--- src/rtl/hist_eq_sequencer.sv ---
// Multi-frame ping-pong sequencer for the histogram-equalisation datapath.
// Overlaps input of frame k+1 with output of frame k; per-phase watchdog aborts stalls.
module hist_eq_sequencer #(
    parameter int unsigned CDF_W       = 20,
    parameter int unsigned PIXEL_COUNT = 65536,
    parameter int unsigned FRAME_W     = 8,
    parameter int unsigned TIMEOUT     = 2**20
) (
    input  logic               clock,
    input  logic               reset,
    input  logic               start,
    input  logic [FRAME_W-1:0] num_frames,
    input  logic               bypass,
    output logic               input_start,
    input  logic               input_done,
    input  logic               cdf_valid,
    input  logic [CDF_W-1:0]   cdf_min_in,
    output logic               input_base_offset,
    output logic               output_start,
    input  logic               output_done,
    output logic               output_base_offset,
    output logic [CDF_W-1:0]   cdf_min_out,
    output logic [CDF_W-1:0]   divisor,
    output logic [FRAME_W-1:0] frame_count,
    output logic               busy,
    output logic               done,
    output logic               error
);

    localparam int unsigned WD_W = $clog2(TIMEOUT + 1);

    typedef enum logic [2:0] {
        S_IDLE, S_IN_RUN, S_OVERLAP, S_OUT_DRAIN, S_FINISH
    } state_t;

    state_t             state_q, state_d;
    logic [FRAME_W-1:0] in_left_q, in_left_d;
    logic [FRAME_W-1:0] frame_count_q, frame_count_d;
    logic [CDF_W-1:0]   cdf_hold_q, cdf_hold_d;
    logic [CDF_W-1:0]   cdf_min_out_q, cdf_min_out_d;
    logic [CDF_W-1:0]   divisor_q, divisor_d;
    logic [WD_W-1:0]    wd_q, wd_d;
    logic bypass_q, bypass_d;
    logic cdf_seen_q, cdf_seen_d;
    logic in_seen_q, in_seen_d;
    logic out_seen_q, out_seen_d;
    logic in_bank_q, in_bank_d;
    logic out_bank_q, out_bank_d;
    logic input_start_q, input_start_d;
    logic output_start_q, output_start_d;
    logic done_q, done_d;
    logic error_q, error_d;

    logic             handoff;
    logic             wd_clr;
    logic [CDF_W-1:0] cdf_eff;

    always_comb begin
        state_d        = state_q;
        in_left_d      = in_left_q;
        frame_count_d  = frame_count_q;
        cdf_hold_d     = cdf_hold_q;
        cdf_min_out_d  = cdf_min_out_q;
        divisor_d      = divisor_q;
        bypass_d       = bypass_q;
        cdf_seen_d     = cdf_seen_q;
        in_seen_d      = in_seen_q;
        out_seen_d     = out_seen_q;
        in_bank_d      = in_bank_q;
        out_bank_d     = out_bank_q;
        error_d        = error_q;
        input_start_d  = 1'b0;
        output_start_d = 1'b0;
        done_d         = 1'b0;
        handoff        = 1'b0;
        wd_clr         = 1'b0;
        wd_d           = '0;
        cdf_eff        = cdf_seen_q ? cdf_hold_q : '0;

        case (state_q)
            S_IDLE: begin
                if (start) begin
                    state_d       = S_IN_RUN;
                    in_left_d     = (num_frames == '0) ? '0 : num_frames - FRAME_W'(1);
                    bypass_d      = bypass;
                    frame_count_d = '0;
                    error_d       = 1'b0;
                    cdf_seen_d    = 1'b0;
                    in_seen_d     = 1'b0;
                    out_seen_d    = 1'b0;
                    in_bank_d     = 1'b0;
                    input_start_d = 1'b1;
                end
            end
            S_IN_RUN: begin
                if (in_seen_q) begin
                    handoff = 1'b1;
                end else if (input_done) begin
                    in_seen_d = 1'b1;
                    wd_clr    = 1'b1;
                end
            end
            S_OVERLAP: begin
                if (in_seen_q && out_seen_q) begin
                    handoff = 1'b1;
                end else begin
                    if (input_done && !in_seen_q) begin
                        in_seen_d = 1'b1;
                        wd_clr    = 1'b1;
                    end
                    if (output_done && !out_seen_q) begin
                        out_seen_d    = 1'b1;
                        frame_count_d = frame_count_q + FRAME_W'(1);
                        wd_clr        = 1'b1;
                    end
                end
            end
            S_OUT_DRAIN: begin
                if (output_done) begin
                    frame_count_d = frame_count_q + FRAME_W'(1);
                    state_d       = S_FINISH;
                    done_d        = 1'b1;
                end
            end
            S_FINISH: state_d = S_IDLE;
            default:  state_d = S_IDLE;
        endcase

        if ((state_q == S_IN_RUN || state_q == S_OVERLAP) && cdf_valid) begin
            cdf_hold_d = cdf_min_in;
            cdf_seen_d = 1'b1;
        end

        // Handoff is deferred one clock after the done flags latch, giving the
        // two-cycle input_done -> output_start latency.
        if (handoff) begin
            if (!cdf_seen_q) error_d = 1'b1;
            if (bypass_q) begin
                cdf_min_out_d = '0;
                divisor_d     = CDF_W'(PIXEL_COUNT);
            end else if (cdf_eff >= CDF_W'(PIXEL_COUNT)) begin
                error_d       = 1'b1;
                cdf_min_out_d = '0;
                divisor_d     = CDF_W'(1);
            end else begin
                cdf_min_out_d = cdf_eff;
                divisor_d     = CDF_W'(PIXEL_COUNT) - cdf_eff;
            end
            in_seen_d      = 1'b0;
            out_seen_d     = 1'b0;
            out_bank_d     = in_bank_q;
            output_start_d = 1'b1;
            if (in_left_q != '0) begin
                in_left_d     = in_left_q - FRAME_W'(1);
                in_bank_d     = ~in_bank_q;
                input_start_d = 1'b1;
                cdf_seen_d    = 1'b0;
                state_d       = S_OVERLAP;
            end else begin
                state_d = S_OUT_DRAIN;
            end
        end

        if ((state_q == S_IN_RUN || state_q == S_OVERLAP || state_q == S_OUT_DRAIN) &&
            state_d == state_q && !handoff && !wd_clr && wd_q == WD_W'(TIMEOUT - 1)) begin
            error_d = 1'b1;
            state_d = S_FINISH;
            done_d  = 1'b1;
        end

        if (state_d != state_q || handoff || wd_clr || state_q == S_IDLE)
            wd_d = '0;
        else
            wd_d = wd_q + WD_W'(1);
    end

    always_ff @(posedge clock or posedge reset) begin
        if (reset) begin
            state_q        <= S_IDLE;
            in_left_q      <= '0;
            frame_count_q  <= '0;
            cdf_hold_q     <= '0;
            cdf_min_out_q  <= '0;
            divisor_q      <= '0;
            wd_q           <= '0;
            bypass_q       <= 1'b0;
            cdf_seen_q     <= 1'b0;
            in_seen_q      <= 1'b0;
            out_seen_q     <= 1'b0;
            in_bank_q      <= 1'b0;
            out_bank_q     <= 1'b0;
            input_start_q  <= 1'b0;
            output_start_q <= 1'b0;
            done_q         <= 1'b0;
            error_q        <= 1'b0;
        end else begin
            state_q        <= state_d;
            in_left_q      <= in_left_d;
            frame_count_q  <= frame_count_d;
            cdf_hold_q     <= cdf_hold_d;
            cdf_min_out_q  <= cdf_min_out_d;
            divisor_q      <= divisor_d;
            wd_q           <= wd_d;
            bypass_q       <= bypass_d;
            cdf_seen_q     <= cdf_seen_d;
            in_seen_q      <= in_seen_d;
            out_seen_q     <= out_seen_d;
            in_bank_q      <= in_bank_d;
            out_bank_q     <= out_bank_d;
            input_start_q  <= input_start_d;
            output_start_q <= output_start_d;
            done_q         <= done_d;
            error_q        <= error_d;
        end
    end

    assign input_start        = input_start_q;
    assign input_base_offset  = in_bank_q;
    assign output_start       = output_start_q;
    assign output_base_offset = out_bank_q;
    assign cdf_min_out        = cdf_min_out_q;
    assign divisor            = divisor_q;
    assign frame_count        = frame_count_q;
    assign busy               = (state_q != S_IDLE);
    assign done               = done_q;
    assign error              = error_q;

endmodule
--- config.mk ---
export PLATFORM = asap7
export DESIGN_NAME = hist_eq_sequencer
export DESIGN_NICKNAME = d
export VERILOG_FILES = /design/src/rtl/hist_eq_sequencer.sv
export SDC_FILE = /design/constraint.sdc
export NUM_CORES = 1
export LEC_CHECK = 0
export ABC_CLOCK_PERIOD_IN_PS = 240
export BUFFER_PORTS_ARGS = -buffer_cell BUFx2_ASAP7_75t_R
export CORE_ASPECT_RATIO = 0.7
export CORE_MARGIN = 1
export CORE_UTILIZATION = 50
export CORNER = BC
export CTS_BUF_LIST = BUFx8_ASAP7_75t_R
export CTS_CLUSTER_SIZE = 16
export DETAILED_ROUTE_END_ITERATION = 16
export PLACE_DENSITY = 0.73
export RECOVER_POWER = 25
export SLEW_MARGIN = 20
export SYNTH_ARGS = -nofsm -noshare
export SYNTH_HDL_FRONTEND = slang
export SYNTH_SLANG_ARGS = --single-unit
--- constraint.sdc ---
# times in ps, capacitances in fF
create_clock -name clock -period 240 [get_ports clock]
set_input_delay 24 -clock clock [delete_from_list [all_inputs] [get_ports clock]]
set_output_delay 24 -clock clock [all_outputs]
set_load 5 [all_outputs]
--- asap7_excerpts/config.mk ---
# Excerpt of asap7/config.mk
# The design's config.mk overrides what is set with ?=.
export DONT_USE_CELLS          = *x1p*_ASAP7* *xp*_ASAP7*
export DONT_USE_CELLS          += SDF* ICG*
export MIN_ROUTING_LAYER       ?= M2
export MIN_CLK_ROUTING_LAYER   ?= M4
export MAX_ROUTING_LAYER       ?= M7
--- asap7_excerpts/tech.lef ---
# Excerpt of asap7/lef/asap7_tech_1x_201209.lef
LAYER M1
  TYPE ROUTING ;
  DIRECTION VERTICAL ;
  PITCH 0.036 ;
  WIDTH 0.018 ;
END M1
LAYER M2
  TYPE ROUTING ;
  DIRECTION HORIZONTAL ;
  WIDTH 0.018 ;
  PITCH 0.045 0.036 ;
END M2
LAYER M3
  TYPE ROUTING ;
  DIRECTION VERTICAL ;
  PITCH 0.036 ;
  WIDTH 0.018 ;
END M3
LAYER M4
  TYPE ROUTING ;
  DIRECTION HORIZONTAL ;
  PITCH 0.048 ;
  WIDTH 0.024 ;
END M4
LAYER M5
  TYPE ROUTING ;
  DIRECTION VERTICAL ;
  PITCH 0.048 ;
  WIDTH 0.024 ;
END M5
LAYER M6
  TYPE ROUTING ;
  DIRECTION HORIZONTAL ;
  PITCH 0.064 ;
  WIDTH 0.032 ;
END M6
LAYER M7
  TYPE ROUTING ;
  DIRECTION VERTICAL ;
  PITCH 0.064 ;
  WIDTH 0.032 ;
  TYPE ROUTING ;
  DIRECTION VERTICAL ;
END M7
# Excerpt of asap7/lef/asap7sc7p5t_28_R_1x_220121a.lef
SITE asap7sc7p5t
  CLASS CORE ;
  SIZE 0.054 BY 0.270 ;
END asap7sc7p5t
--- asap7_excerpts/setRC.tcl ---
# Excerpt of asap7/setRC.tcl
# Resistance in kohm and capacitance in fF, per um of wire. Final timing uses extracted values instead.
set_layer_rc -layer M2 -resistance 4.62311E-02 -capacitance 1.84542E-01
set_layer_rc -layer M3 -resistance 3.63251E-02 -capacitance 1.53955E-01
set_layer_rc -layer M4 -resistance 2.03083E-02 -capacitance 1.89434E-01
set_layer_rc -layer M5 -resistance 1.93005E-02 -capacitance 1.71593E-01
set_layer_rc -layer M6 -resistance 1.18619E-02 -capacitance 1.76146E-01
set_layer_rc -layer M7 -resistance 1.25311E-02 -capacitance 1.47030E-01
set_wire_rc -signal -resistance 3.23151E-02 -capacitance 1.73323E-01
set_wire_rc -clock -resistance 5.13971E-02 -capacitance 1.44549E-01
--- asap7_excerpts/cells.lib ---
/* Parts of the Liberty data used for synthesis and timing (excerpt, values as in the source). It
   holds, for a selection of cell families, the type with the most instances after synthesis (run
   1). It also covers part of the worst setup path after synthesis (run 1). Some of that path's arcs
   have their delay table, in full. All files have the units and conditions of the first. Other
   cells, attributes and tables are omitted. */
/* asap7/lib/NLDM/asap7sc7p5t_INVBUF_RVT_FF_nldm_220122.lib.gz */
library (asap7sc7p5t_INVBUF_RVT_FF_nldm_211120) {
  delay_model : table_lookup;
  capacitive_load_unit (1,ff);
  leakage_power_unit : "1pW";
  time_unit : "1ps";
  voltage_unit : "1V";
  nom_temperature : 0;
  nom_voltage : 0.77;
  operating_conditions (PVT_0P77V_0C) {
    process : 1;
    temperature : 0;
    voltage : 0.77;
  }
  cell (INVx1_ASAP7_75t_R) {
    area : 0.04374;
    leakage_power () {
      value : 32.6162;
    }
    pin (Y) {
      direction : output;
      function : "!A";
      max_capacitance : 46.08;
    }
    pin (A) {
      direction : input;
      capacitance : 0.683716;
    }
  }
}
/* asap7/lib/NLDM/asap7sc7p5t_OA_RVT_FF_nldm_211120.lib.gz */
library (asap7sc7p5t_OA_RVT_FF_nldm_211120) {
  cell (OA21x2_ASAP7_75t_R) {
    area : 0.10206;
    leakage_power () {
      value : 118.393;
    }
    pin (Y) {
      direction : output;
      function : "(A1 * B) + (A2 * B)";
      max_capacitance : 92.16;
    }
    pin (A1) {
      direction : input;
      capacitance : 0.618357;
    }
    pin (A2) {
      direction : input;
      capacitance : 0.64849;
    }
    pin (B) {
      direction : input;
      capacitance : 0.636321;
    }
  }
}
/* asap7/lib/NLDM/asap7sc7p5t_SIMPLE_RVT_FF_nldm_211120.lib.gz */
library (asap7sc7p5t_SIMPLE_RVT_FF_nldm_250407) {
  lu_table_template (delay_template_7x7) {
    variable_1 : input_net_transition;
    variable_2 : total_output_net_capacitance;
  }
  cell (NAND2x1_ASAP7_75t_R) {
    area : 0.08748;
    cell_leakage_power : 73.0228;
    leakage_power () {
      value : 73.0228;
    }
    pin (Y) {
      direction : output;
      function : "(!A) + (!B)";
      max_capacitance : 46.08;
      timing () {
        related_pin : "A";
        timing_sense : negative_unate;
        timing_type : combinational;
        cell_rise (delay_template_7x7) {
          index_1 ("5, 10, 20, 40, 80, 160, 320");
          index_2 ("0.72, 1.44, 2.88, 5.76, 11.52, 23.04, 46.08");
          values ( \
            "7.75494, 9.7572, 13.6493, 21.2951, 36.4812, 66.7706, 127.311", \
            "9.39398, 11.4082, 15.3268, 23.0008, 38.2052, 68.507, 129.047", \
            "12.2943, 14.6909, 18.764, 26.4519, 41.6977, 72.0438, 132.584", \
            "16.4925, 19.5726, 24.8797, 33.49, 48.736, 79.0879, 139.679", \
            "22.6271, 26.6672, 33.6571, 44.9163, 62.784, 93.2773, 153.858", \
            "31.9254, 37.2873, 46.4897, 61.2265, 84.8613, 121.191, 182.38", \
            "47.13, 54.009, 65.6682, 85.2453, 116.418, 164.373, 238.201" \
          );
        }
      }
    }
    pin (A) {
      direction : input;
      capacitance : 1.07898;
    }
    pin (B) {
      direction : input;
      capacitance : 1.08055;
    }
  }
  cell (OR5x2_ASAP7_75t_R) {
    area : 0.13122;
    pin (Y) {
      direction : output;
      function : "(A) + (B) + (C) + (D) + (E)";
      max_capacitance : 92.16;
      timing () {
        related_pin : "A";
        timing_sense : positive_unate;
        timing_type : combinational;
        cell_fall (delay_template_7x7) {
          index_1 ("5, 10, 20, 40, 80, 160, 320");
          index_2 ("1.44, 2.88, 5.76, 11.52, 23.04, 46.08, 92.16");
          values ( \
            "32.1423, 35.7266, 41.4557, 50.6973, 66.2752, 94.35, 148.337", \
            "33.175, 36.7561, 42.4899, 51.7316, 67.3043, 95.4056, 149.371", \
            "35.6004, 39.184, 44.9152, 54.1535, 69.7339, 97.8546, 151.823", \
            "41.0325, 44.5861, 50.3027, 59.5593, 75.1303, 103.211, 157.213", \
            "50.0914, 53.6449, 59.4213, 68.8228, 84.5156, 112.655, 166.655", \
            "63.609, 67.2535, 73.0378, 82.3699, 98.1576, 126.632, 180.904", \
            "83.6779, 87.6198, 93.7601, 103.467, 119.256, 147.565, 201.838" \
          );
        }
      }
    }
    pin (A) {
      direction : input;
      capacitance : 0.567263;
    }
    pin (B) {
      direction : input;
      capacitance : 0.522543;
    }
    pin (C) {
      direction : input;
      capacitance : 0.520554;
    }
    pin (D) {
      direction : input;
      capacitance : 0.52043;
    }
    pin (E) {
      direction : input;
      capacitance : 0.562403;
    }
  }
}
/* asap7/lib/NLDM/asap7sc7p5t_SEQ_RVT_FF_nldm_220123.lib */
library (asap7sc7p5t_SEQ_RVT_FF_nldm_220123) {
  cell (DFFASRHQNx1_ASAP7_75t_R) {
    area : 0.37908;
    leakage_power () {
      value : 190.671;
    }
    pin (QN) {
      direction : output;
      function : "IQN";
      max_capacitance : 46.08;
    }
    pin (CLK) {
      direction : input;
      capacitance : 0.503152;
    }
    pin (D) {
      direction : input;
      capacitance : 0.623429;
    }
    pin (RESETN) {
      direction : input;
      capacitance : 0.802909;
    }
    pin (SETN) {
      direction : input;
      capacitance : 1.16446;
    }
    ff (IQN,IQNN) {
      clear : "!SETN";
      clocked_on : "CLK";
      next_state : "!D";
      preset : "!RESETN";
    }
  }
}
## After elaboration in Yosys (flattened, before gate mapping)

Cells that the tools add are included.

- Output and inout bits: 55
- Flip-flop bits (word level): 110

- Equality and inequality tests: 14
- Reduce and logical (&&, ||, !) cells: 29
- Multiplexer cells: 65
- Add/subtract/negate cells: 5
- Bitwise logic cells: 1
- $lt $le $gt $ge: 1

Operator list:

| kind | number |
|---|---|
| $mux 20 | 5 |
| $mux 8 | 9 |
| $mux 1 | 40 |
| $pmux 8 s3 | 1 |
| $add 21x1->21 const B | 1 |
| $eq 21x20->1 const B | 1 |
| $mux 21 | 1 |
| $ge 20x17->1 const B | 1 |
| $sub 17x20->20 const A | 1 |
| $sub 8x1->8 const B | 2 |
| $mux 3 | 4 |
| $ne 3x3->1 const B | 4 |
| $pmux 3 s3 | 1 |
| $reduce_bool 3->1 | 3 |
| $add 8x1->8 const B | 1 |
| $logic_and 1x1->1 | 8 |
| $logic_not 8->1 | 1 |
| $ne 2x2->1 const B | 4 |
| $reduce_and 4->1 | 2 |
| $reduce_bool 8->1 | 1 |
| $eq 3x2->1 const B | 2 |
| $pmux 1 s2 | 3 |
| $logic_or 1x1->1 | 5 |
| $reduce_and 5->1 | 1 |
| 10 further kinds | 13 |

## Logic depth before layout (Yosys ltp)

Gate-level depths: netlist (run 1).

- Depth in word-level cells: 15
- Gate-level depth with buffers: 9
- Mapped depth without buffers: 7

## Worst setup path after synthesis (run 1)

Ideal clock, no wire load.

- Path type: reg-to-reg
- From: register wd_q[0]
- To: register error_q, in the netlist error
- Library setup time: 15.1 ps
- Stages on the path, launching flop included: 8
- Data arrival time: 249.5 ps
- Setup slack: -24.6 ps
- Data required time: 224.9 ps
- Cell sequence: DFFASRHQNx1 -> OR5x2 -> OR4x1 -> BUFx6f -> OR4x1 -> OR3x1 -> OR4x2 -> NAND2x1

- Cells in the longest elaborated chain, start to end: 3

Ends and longest elaborated chain:

| what | RTL line | source |
|---|---|---|
| start, declared | 42 | `logic [WD_W-1:0] wd_q, wd_d;` |
| start signal, assigned | 203 | `wd_q <= wd_d;` |
| $eq 21x20->1 | 165 | `state_d == state_q && !handoff && !wd_clr && wd_q == WD_W'(TIMEOUT - 1)) begin` |
| $logic_and 1x1->1 | 165 |  |
| $mux 1 | 164 | `if ((state_q == S_IN_RUN \|\| state_q == S_OVERLAP \|\| state_q == S_OUT_DRAIN) &&` |
| named net error_d | 52 | `logic error_q, error_d;` |
| end signal, assigned | 213 | `error_q <= error_d;` |
| end, declared | 52 |  |

The timed path passes the listed nets, and every way through them passes these cells.
A chain may end at the register's enable or synchronous reset.

## Final worst setup path (run 1)

Ends and elaborated chain as after synthesis.

## Use of the excerpt's cells after synthesis (run 1)

Cells by type:

| cell | number | area of all instances (µm²) |
|---|---|---|
| DFFASRHQNx1 | 102 | 38.666 |
| INVx1 | 69 | 3.018 |
| NAND2x1 | 44 | 3.849 |
| OA21x2 | 36 | 3.674 |
| OR5x2 | 1 | 0.131 |
| types not in the excerpt (31) | 261 | 27.469 |
| total | 513 | 76.807 |

## Cell delays on the worst setup path before layout (run 1)

Ideal clock, no wire load.

- Path type: reg-to-reg
- Launch clock arrival: 0.0 ps

Arc by arc:

| cell | arc | edge in and out | slew at the input (ps) | load capacitance (fF) | arc delay (ps) |
|---|---|---|---|---|---|
| DFFASRHQNx1 | CLK->QN | rise->fall | 0.0 | 3.99 | 48.9 |
| OR5x2 | A->Y | fall->fall | 32.1 | 4.01 | 44.7 |
| OR4x1 | C->Y | fall->fall | 21.0 | 1.33 | 30.3 |
| BUFx6f | A->Y | fall->fall | 13.4 | 5.73 | 16.0 |
| OR4x1 | C->Y | fall->fall | 8.4 | 3.40 | 34.6 |
| OR3x1 | C->Y | fall->fall | 23.3 | 1.86 | 26.6 |
| OR4x2 | D->Y | fall->fall | 14.4 | 3.36 | 37.2 |
| NAND2x1 | A->Y | fall->rise | 17.2 | 0.62 | 11.2 |

- Data arrival time: 249.5 ps
- Data required time: 224.9 ps
- Setup slack: -24.6 ps

==> summary.md, run 1 <==
| Metric | Value |
|---|---|
| Data arrival, critical path | `263 ps` |
| Largest cells by area after synthesis | `DFFASRHQNx1 50%, NAND2x1 5.0%, OA21x2 4.8%` |
| GRT Overall Usage | `0.09175` |
| Row cnt | `38` |
| Area delta synth->final | `22.57%` |
| Setup TNS | `0 ps` |
| Routed vias | `approximately 5600` |
| Pwr/cell area | `between 30000 and 40000 nW/µm²` |
| Detailed placement HPWL | `about 1.1 mm` |
| FFs w/ async S/R, synth | `1.000` |
| Max-slew headroom | `0.4230` |
| Pleak | `45.51 nW` |
| Maximum root-to-sink buffer count | `2` |
| Number of diodes | `0` |
| Worst-path fanout max | `4` |
| Full die area | `208.0 µm²` |
| Cell variety after synth | `36` |
| Mapped Area | `slightly below 80 µm²` |
| Commonest cells post-synth | `102 x DFFASRHQNx1, 69 x INVx1, 44 x NAND2x1, 36 x OA21x2, 31 x BUFx2` |
| Io pins | `90` |
| GRT M4 Usage | `0.03157` |
| M3 Track Usage GR | `0.1624` |
| Place WS | `between 10 and 15 ps` |
| Hold depth | `4` |
| DRC | `0` |
| Synth area leader | `DFFASRHQNx1` |
| Share of layout cells above drive strength 1 | `0.3396` |
| Peak supply drop | `0.007411 V` |
| Syn. warnings | `1` |
| FF-to-FF path depth | `6` |
| First-pass iteration count of the detailed router | `4` |
| Syn_area_per_cell | `between 0.1 and 0.15 µm²` |
| Routed Antenna Nets | `0` |
| Max_cap viols | `0` |
| Clk sinks | `roughly 100` |
| Skew final | `approximately 4.0 ps` |
| Placement Cell Area | `between 90 and 100 µm²` |
| Post-Route Utilization | `0.6224` |
| Remaining Overflow, GRT | `0` |
| Setup CP Type | `reg2reg` |
| Hold Crit Class | `in2reg` |
| Root buffer cell | `BUFx8` |
| Tmin final | `between 200 and 250 ps` |
| Post-route cell area | `between 90 and 100 µm²` |
| Total wire length | `roughly 1.5 mm` |
| First-pass GRT wire length | `2.486 mm` |
| GPL Wtd Cong | `0.5472` |
| Worst hold slack | `~4.8 ps` |
| Post-CTS sizing | `0` |
| Most common cell in the synthesized netlist | `DFFASRHQNx1` |
| Critical Path Start Type | `flip-flop` |
| Non-filler cells, final | `815` |
| 1st-iter DRT viols | `175` |
| Fmax | `~4200 MHz` |
| Crit. End Element | `flip-flop` |
| Grt peak-use layer | `M2` |
| TritonCTS Buffers | `9` |
| Hold Fails Final Rpt | `0` |
| Register area share after synthesis | `0.5034` |
| Worst EP required | `268 ps` |
| Synth top area share | `0.5034` |
| Skew-Pair Late Insertion Delay | `about 44 ps` |
| Number of global-route vias before repair | `about 5200` |
| Min setup slack post-route | `4.437 ps` |
| Measured slew at the worst slew-check pin | `around 180 ps` |
| Mapped Cells | `513` |
| Placed insts | `slightly below 800` |
| Clock transition at path regs | `17 ps` |
| Fin crit share | `0.9815` |
| Vias per cell | `around 7` |
| Total power draw | `approximately 2.9 mW` |
| Largest net degree at the start of global routing | `53` |
| Count of final setup violators | `0` |
| Core box area | `151.3 µm²` |
| Fin. max-slew vios | `0` |
| CTS tree | `done` |
| DIE WIDTH | `16.81 µm` |
| H-tree depth | `3` |
| Post-DR wirelength/cell | `roughly 1.9 µm` |
| Starting Density | `0.5078` |
| Top FF cell, synth | `DFFASRHQNx1` |
| M2 GRT Util | `0.2307` |
| RSZ-0062 raised after global routing | `false` |
| Status | `finished, final reports clean` |
| Die Y | `12.37 µm` |
| Yosys reg bits | `~100` |
| Nets | `about 770` |
| I/O Buffers | `between 80 and 90` |
-- routing by layer --
layer	up-vias	routed length, µm
M4	67	173
M5	0	64
M6	0	0
M7	-	0
M3	368	674
M2	3114	599
M1	2076	-
-- flip-flops by register name, indices dropped and copies added (netlist names), 2 cells and up --
signal and flops:
cdf_hold_q 20, frame_count 8, state_q 2, divisor 17, wd_q 21, in_left_q 8
cdf_min_out 16
-- cells by family (layout without fill, tap and decap cells) --
kind of cell	after synthesis	after routing	synth area share
xor gates and xnor gates	21	21	0.04385
and+or+nand+nor	150	150	0.1798
AOI/OAI and AO/OA	137	137	0.2012
DFF	102	102	0.5034
buffers and inverters	101	220	0.07062
other	2	109	0.001139
-- path summary, 6_finish.rpt --
kind / slack [ps] / to / start
worst max-delay path: 4 / error / wd_q[0]
max in group asynchronous: 77 / in_left_q[0] / reset
min in group asynchronous: 32 / divisor[3] / reset
worst max register to register: 4 / error / wd_q[0]
worst min register to register: 39 / cdf_min_out[2] / cdf_min_out[2]
worst min-delay path: 5 / bypass_q / bypass
-- final cells by class --
cell class,instances,area [µm²]
clock buffers,10,1.750
clock inverters,6,0.6269
fillers,767,57.11
inverters,69,3.033
multi-input cells,308,32.63
flip-flops and latches,102,38.67
well taps,76,2.216
tie cells,109,4.768
repair buffers,135,10.45
-- power by group --
part	total [mW]	switching, mW	leakage, nW	internal [mW]
registers	1.03	0.201	11.0	0.830
clock network	0.425	0.225	1.80	0.200
logic	1.45	0.788	32.7	0.665
total	2.91	1.21	45.5	1.69
-- worst max-delay path: stages (launching register included) --
cell and delay [ps]:
DFFASRHQNx1 44, OR5x2 41, OR4x1 32, OR4x1 31
OR3x1 25, OR4x2 36, NAND2x1 10
-- cell usage in the layout (no fill, tap or decap), types with 4 or more instances in the layout --
cell	count
AND2x2	19
AND3x1	25
AND4x1	11
AO21x1	27
AO221x1	5
AO22x1	4
AO32x1	21
AOI21x1	8
BUFx2	105
BUFx3	27
BUFx8	10
DFFASRHQNx1	102
INVx1	68
INVx2	5
NAND2x1	44
NOR2x1	9
OA211x2	4
OA21x2	36
OAI21x1	15
OAI22x1	14
OR2x2	10
OR3x1	15
OR4x1	6
TIEHIx1	102
TIELOx1	7
XNOR2x2	7
XOR2x2	14
-- what timing repair did --
action | 4_1_cts | 5_1_grt
endpoints found under the setup margin | 0 | 1
hold buffers | 21 | 0
setup buffers | 0 | 1
hold endpoints to repair | 39 | 0
Power figures use the tool's default switching activity.
==> inputs of run 2 (changes only) <==
Settings changed: ABC_CLOCK_PERIOD_IN_PS 240 to 210.
Clock period 240 ps to 210 ps, I/O delays scaled along.
==> run 2 against run 1 <==
The run now ends with negative setup slack unresolved. Total power grew 18%. Worst hold slack lost 1.9 ps. Critical path depth is the same. Clock skew shrank 0.91 ps. Sequential share of layout area shrank 1.6 points. Via count grew 3.1%. Global-route usage grew 0.25 points. Clock power grew 16%. Worst setup slack lost 26 ps. Sequential cell count is the same. Wire length grew 3.2%. Critical path type unchanged. Critical endpoint unchanged. Largest cell class unchanged.
==> summary.md, run 2 (synthesis results as in run 1) <==
| Metric | Value |
|---|---|
| Share of layout cells above drive strength 1 | `0.3774` |
| Worst EP required | `238 ps` |
| Place WS | `-17.22 ps` |
| Tmin final | `roughly 230 ps` |
| Count of final setup violators | `11` |
| Non-filler cells, final | `between 800 and 900` |
| Clock transition at path regs | `14 ps` |
| Number of diodes | `0` |
| Worst r2r src | `wd_q[3]` |
| Max incr delay on CP | `43 ps` |
| Most frequent cells in the layout | `108 x BUFx2, 102 x DFFASRHQNx1, 102 x TIEHIx1, 68 x INVx1, 60 x BUFx3` |
| DIE WIDTH | `16.81 µm` |
| Maximum root-to-sink buffer count | `2` |
| Measured slew at the worst slew-check pin | `122.4 ps` |
| Row cnt | `38` |
| M3 WL | `just over 700 µm` |
| Largest net degree at the start of global routing | `38` |
| Fmax | `approximately 4300 MHz` |
| RSZ-0062 raised after global routing | `true` |
| Worst hold slack | `between 2 and 3 ps` |
| Routed vias | `around 5800` |
| CTS tree | `done` |
| Remaining Overflow, GRT | `0` |
| Status | `complete, but fails checks` |
| Most used cell along the critical path | `OR4x1` |
| Skew-Pair Late Insertion Delay | `43 ps` |
| Area delta synth->final | `27.51%` |
| I/O Buffers | `about 80` |
| M2 wire length | `611 µm` |
| Nets | `between 800 and 900` |
| Commonest non-fill, non-tap cell in the layout | `BUFx2` |
| DRC | `0` |
| Slowest stage cell on the critical path | `DFFASRHQNx1` |
| Hold EP | `cdf_hold_q[16]` |
| Hold Crit Class | `in2reg` |
| Number of global-route vias before repair | `~5300` |
| Failing checks | `negative setup slack` |
| GRT Overall Usage | `0.09421` |
| Routed Antenna Nets | `0` |
| Setup CP Type | `reg2reg` |
| Hold Path Origin | `cdf_min_in[16]` |
| Critical Path Start Type | `flip-flop` |
| First-pass iteration count of the detailed router | `4` |
| Max_cap viols | `0` |
| R2r setup slk | `-21 ps` |
| Pleak | `a little over 50 nW` |
| CP Cell Sequence | `OR5x2, OR4x1, OR4x1, OR3x1, OR4x2, NAND2x1` |
| FF-to-FF path depth | `6` |
| First-pass GRT wire length | `approximately 2.6 mm` |
| Full die area | `208.0 µm²` |
| GPL Wtd Cong | `0.5629` |
| Routed wl M4 | `between 150 and 200 µm` |
| Vias per cell | `between 6 and 7` |
| Placement Cell Area | `between 90 and 100 µm²` |
| Hold Fails Final Rpt | `0` |
| Max-slew headroom | `0.6174` |
| Core box area | `~150 µm²` |
| 1st-iter DRT viols | `168` |
| Pwr/cell area | `roughly 35000 nW/µm²` |
| Post-route cell area | `between 90 and 100 µm²` |
| Clk sinks | `102` |
| Flip-flop count of the largest register after layout | `21` |
| Skew final | `3.125 ps` |
| R2r endpoint | `error` |
| Hold depth | `3` |
| Fin. max-slew vios | `0` |
| Crit. End Element | `flip-flop` |
| Starting Density | `0.5078` |
| Root buffer cell | `BUFx8` |
| Io pins | `90` |
| Detailed placement HPWL | `around 1.2 mm` |
| Top reg by flops | `wd_q` |
| Total wire length | `1.561 mm` |
| Data arrival, critical path | `259 ps` |
| Highest routed metal layer | `M5` |
| Placed insts | `roughly 810` |
| Die Y | `12.37 µm` |
| Peak supply drop | `around 0.011 V` |
| Fin crit share | `1.100` |
| Total power draw | `around 3.4 mW` |
| H-tree depth | `3` |
| Worst-path fanout max | `4` |
| TritonCTS Buffers | `9` |
| Post-DR wirelength/cell | `roughly 1.8 µm` |
| Min setup slack post-route | `-21.09 ps` |
[run 2: cell count changes in the layout (fill, tap and decap cells not counted), sizes merged]
cell | previous run | this run
BUF | 145 | 187
INV | 74 | 73
CKINVDC | 1 | 0
[run 2: repair_timing]
action,CTS,global route
setup buffers,3,10
hold endpoints to repair,35,2
pin swaps,3,7
hold buffers,22,1
gates resized for setup,2,2
setup endpoints to repair,10,39
[run 2: worst max-delay path by stage]
| stage | startpoint | end | slack, ps | cells past startpoint |
|---|---|---|---|---|
| final | wd_q[3] | error | -21 | 6 |
| after global routing | wd_q[3] | error | -27 | 6 |
| after CTS | wd_q[3] | error | -20 | 6 |
| after detailed placement | wd_q[3] | error | -17 | 6 |
| after global placement | wd_q[0] | error | -16 | 6 |
| after floorplan | wd_q[0] | done | -54 | 7 |
[run 2: where the power goes]
part           internal, mW  switching (mW)
clock                 0.245           0.246
sequential            0.948           0.185
combinational         0.845           0.975
[run 2: cell type report]
type                       count  area, µm²
clock inverter                 4     0.2770
tie                          109      4.768
multi-input combinational    308      32.73
fill                         797      53.32
timing repair buffer         176      14.29
sequential                   102      38.67
tap                           76      2.216
clock buffer                  11      1.925
inverter                      69      3.062
[run 2: worst max-delay path: cells and delay by family, from the launching register on]
family | cells | cell delay (ps)
simple gates | 6 | 172
flops | 1 | 43
[run 2: stage by stage]
stage,util,TNS [ps]
after global routing,0.6475,-209.9
final,0.6475,-130.7
after CTS,0.6421,-123.7
after detailed placement,0.6148,-94.46
after floorplan,-,-450.4
after global placement,0.6148,-89.35
[run 2: per-layer routing]
layer,GRT usage,up-vias
M1,-,2157
M6,0,0
M5,0.02137,0
M4,0.03777,56
M3,0.1764,404
M2,0.2301,3181
M7,0,-
==> inputs of run 3 (changes only) <==
Settings changed: CELL_PAD_IN_SITES_DETAIL_PLACEMENT set to 1, CELL_PAD_IN_SITES_GLOBAL_PLACEMENT set to 2, CORE_UTILIZATION 50 to 36, PLACE_DENSITY 0.73 to 0.76, TNS_END_PERCENT set to 10.
==> run 3 against run 2 <==
The run still ends with negative setup slack unresolved. Sequential cell count is the same. Worst hold slack got worse by 0.35 ps. Utilization down 17 points. Critical endpoint is now done. Largest cell class unchanged. Largest power group unchanged.
==> summary.md, run 3 (synthesis results as in run 1) <==
| Metric | Value |
|---|---|
| Most used cell along the critical path | `OR4x1` |
| Maximum root-to-sink buffer count | `2` |
| Full die area | `approximately 280 µm²` |
| Max_cap viols | `0` |
| Place WS | `-19.55 ps` |
| Number of global-route vias before repair | `5567` |
| Post-DR wirelength/cell | `just over 2 µm` |
| Worst hold slack | `~2.5 ps` |
| DRC | `0` |
| H-tree depth | `3` |
| Top reg by flops | `wd_q` |
| Detailed placement HPWL | `between 1 and 1.5 mm` |
| Largest net degree at the start of global routing | `52` |
| CTS tree | `done` |
| GRT Overall Usage | `0.07860` |
| Failing checks | `negative setup slack` |
| Io pins | `90` |
| Commonest non-fill, non-tap cell in the layout | `BUFx2` |
| Max incr delay on CP | `44 ps` |
| DIE WIDTH | `~20 µm` |
| Nets | `between 800 and 900` |
| Setup CP Type | `reg2reg` |
| Clk sinks | `approximately 100` |
| Setup TNS | `-172.8 ps` |
| Status | `complete, but fails checks` |
| Share of layout cells above drive strength 1 | `0.3734` |
| Crit. End Element | `flip-flop` |
| Critical Path Start Type | `flip-flop` |
| I/O Buffers | `82` |
| Measured slew at the worst slew-check pin | `a little over 90 ps` |
| Routed vias | `just under 6000` |
| Max-slew headroom | `0.7100` |
| Remaining Overflow, GRT | `0` |
| Root buffer cell | `BUFx8` |
| Worst EP required | `around 240 ps` |
| First-pass GRT wire length | `2.787 mm` |
| Routed Antenna Nets | `0` |
| Core box area | `around 210 µm²` |
| Min setup slack post-route | `-22.89 ps` |
| Flip-flop count of the largest register after layout | `21` |
| Non-filler cells, final | `about 860` |
| First-pass iteration count of the detailed router | `4` |
| Number of diodes | `0` |
| Hold Fails Final Rpt | `0` |
| CP Cell Sequence | `OR5x2, OR4x1, OR4x1, OR3x1, OR4x2, NAND2x1` |
| Skew final | `around 3.2 ps` |
| Vias per cell | `6.712` |
| Tmin final | `232.9 ps` |
| Count of final setup violators | `13` |
| Area delta synth->final | `27.92%` |
| Starting Density | `0.3718` |
| Peak supply drop | `0.007940 V` |
| Hold Crit Class | `in2reg` |
| Slowest stage cell on the critical path | `DFFASRHQNx1` |
| Clock transition at path regs | `between 15 and 20 ps` |
| Total wire length | `~1.7 mm` |
| Pleak | `50.06 nW` |
| Fin. max-slew vios | `0` |
| Worst-path fanout max | `4` |
| Total power draw | `approximately 3.5 mW` |
| Die Y | `14.22 µm` |
| TritonCTS Buffers | `9` |
| Data arrival, critical path | `261 ps` |
| GPL Wtd Cong | `0.5435` |
| 1st-iter DRT viols | `about 160` |
| Placed insts | `818` |
| Fmax | `about 4300 MHz` |
| Most frequent cells in the layout | `112 x BUFx2, 102 x DFFASRHQNx1, 102 x TIEHIx1, 66 x INVx1, 48 x BUFx3` |
| RSZ-0062 raised after global routing | `true` |
| Skew-Pair Late Insertion Delay | `between 40 and 50 ps` |
| Fin crit share | `1.109` |
| Row cnt | `44` |
| Pwr/cell area | `roughly 35000 nW/µm²` |
==> run 3: cell types whose count changed in the layout (fill, tap and decap cells not counted), sizes merged <==
cell | previous run | this run
BUF | 187 | 181
CKINVDC | 0 | 1
==> run 3: worst paths after layout <==
check                          startpoint        endpoint  slack (ps)  depth (start not counted)
hold / removal             cdf_min_in[16]  cdf_hold_q[16]           3                          3
min in group asynchronous           reset       in_seen_q          19                          4
max in group asynchronous           reset  cdf_min_out[6]         115                          5
hold reg to reg            cdf_min_out[2]  cdf_min_out[2]          39                          1
setup / recovery                  wd_q[0]            done         -23                          6
setup reg to reg                  wd_q[0]            done         -23                          6
==> run 3: repair_timing <==
| item | 4_1_cts | 5_1_grt |
|---|---|---|
| pin swaps | 6 | 11 |
| hold endpoints to repair | 31 | 5 |
| setup buffers | 0 | 1 |
| resized for setup | 0 | 6 |
| setup endpoints to repair | 16 | 54 |
| hold buffers | 23 | 5 |
==> run 3: report_power, final <==
| group | internal (mW) | leakage (nW) | switching [mW] |
|---|---|---|---|
| registers | 0.947 | 11.0 | 0.190 |
| clock network | 0.236 | 1.95 | 0.278 |
| logic | 0.843 | 37.1 | 0.983 |
| total | 2.03 | 50.1 | 1.45 |
==> run 3: metal layers <==
metal,global-route usage,routed length (µm)
M7,0,0
M2,0.1886,751
M5,0.01873,52
M4,0.02699,124
M6,0,0
M3,0.1498,815
==> run 3: cell type report <==
class | count | area, µm²
Fill cell | 1374 | 108.3
Sequential cell | 102 | 38.67
Multi-Input combinational cell | 308 | 32.70
Timing Repair Buffer | 171 | 13.97
Tie cell | 109 | 4.768
Inverter | 69 | 3.091
Tap cell | 88 | 2.566
Clock buffer | 10 | 1.750
Clock inverter | 5 | 0.7436
==> run 3: worst max-delay path: cells and delay by family, from the launching register on <==
kind	cells	cell delay (ps)
flops	1	44
simple gates	6	173
==> run 3: per-stage QoR <==
stage,cell area (µm²),utilization
finish,98.25,0.4756
CTS,97.70,0.4730
global route,98.25,0.4756
detailed placement,93.53,0.4528
global placement,93.53,0.4528
floorplan,81.69,-
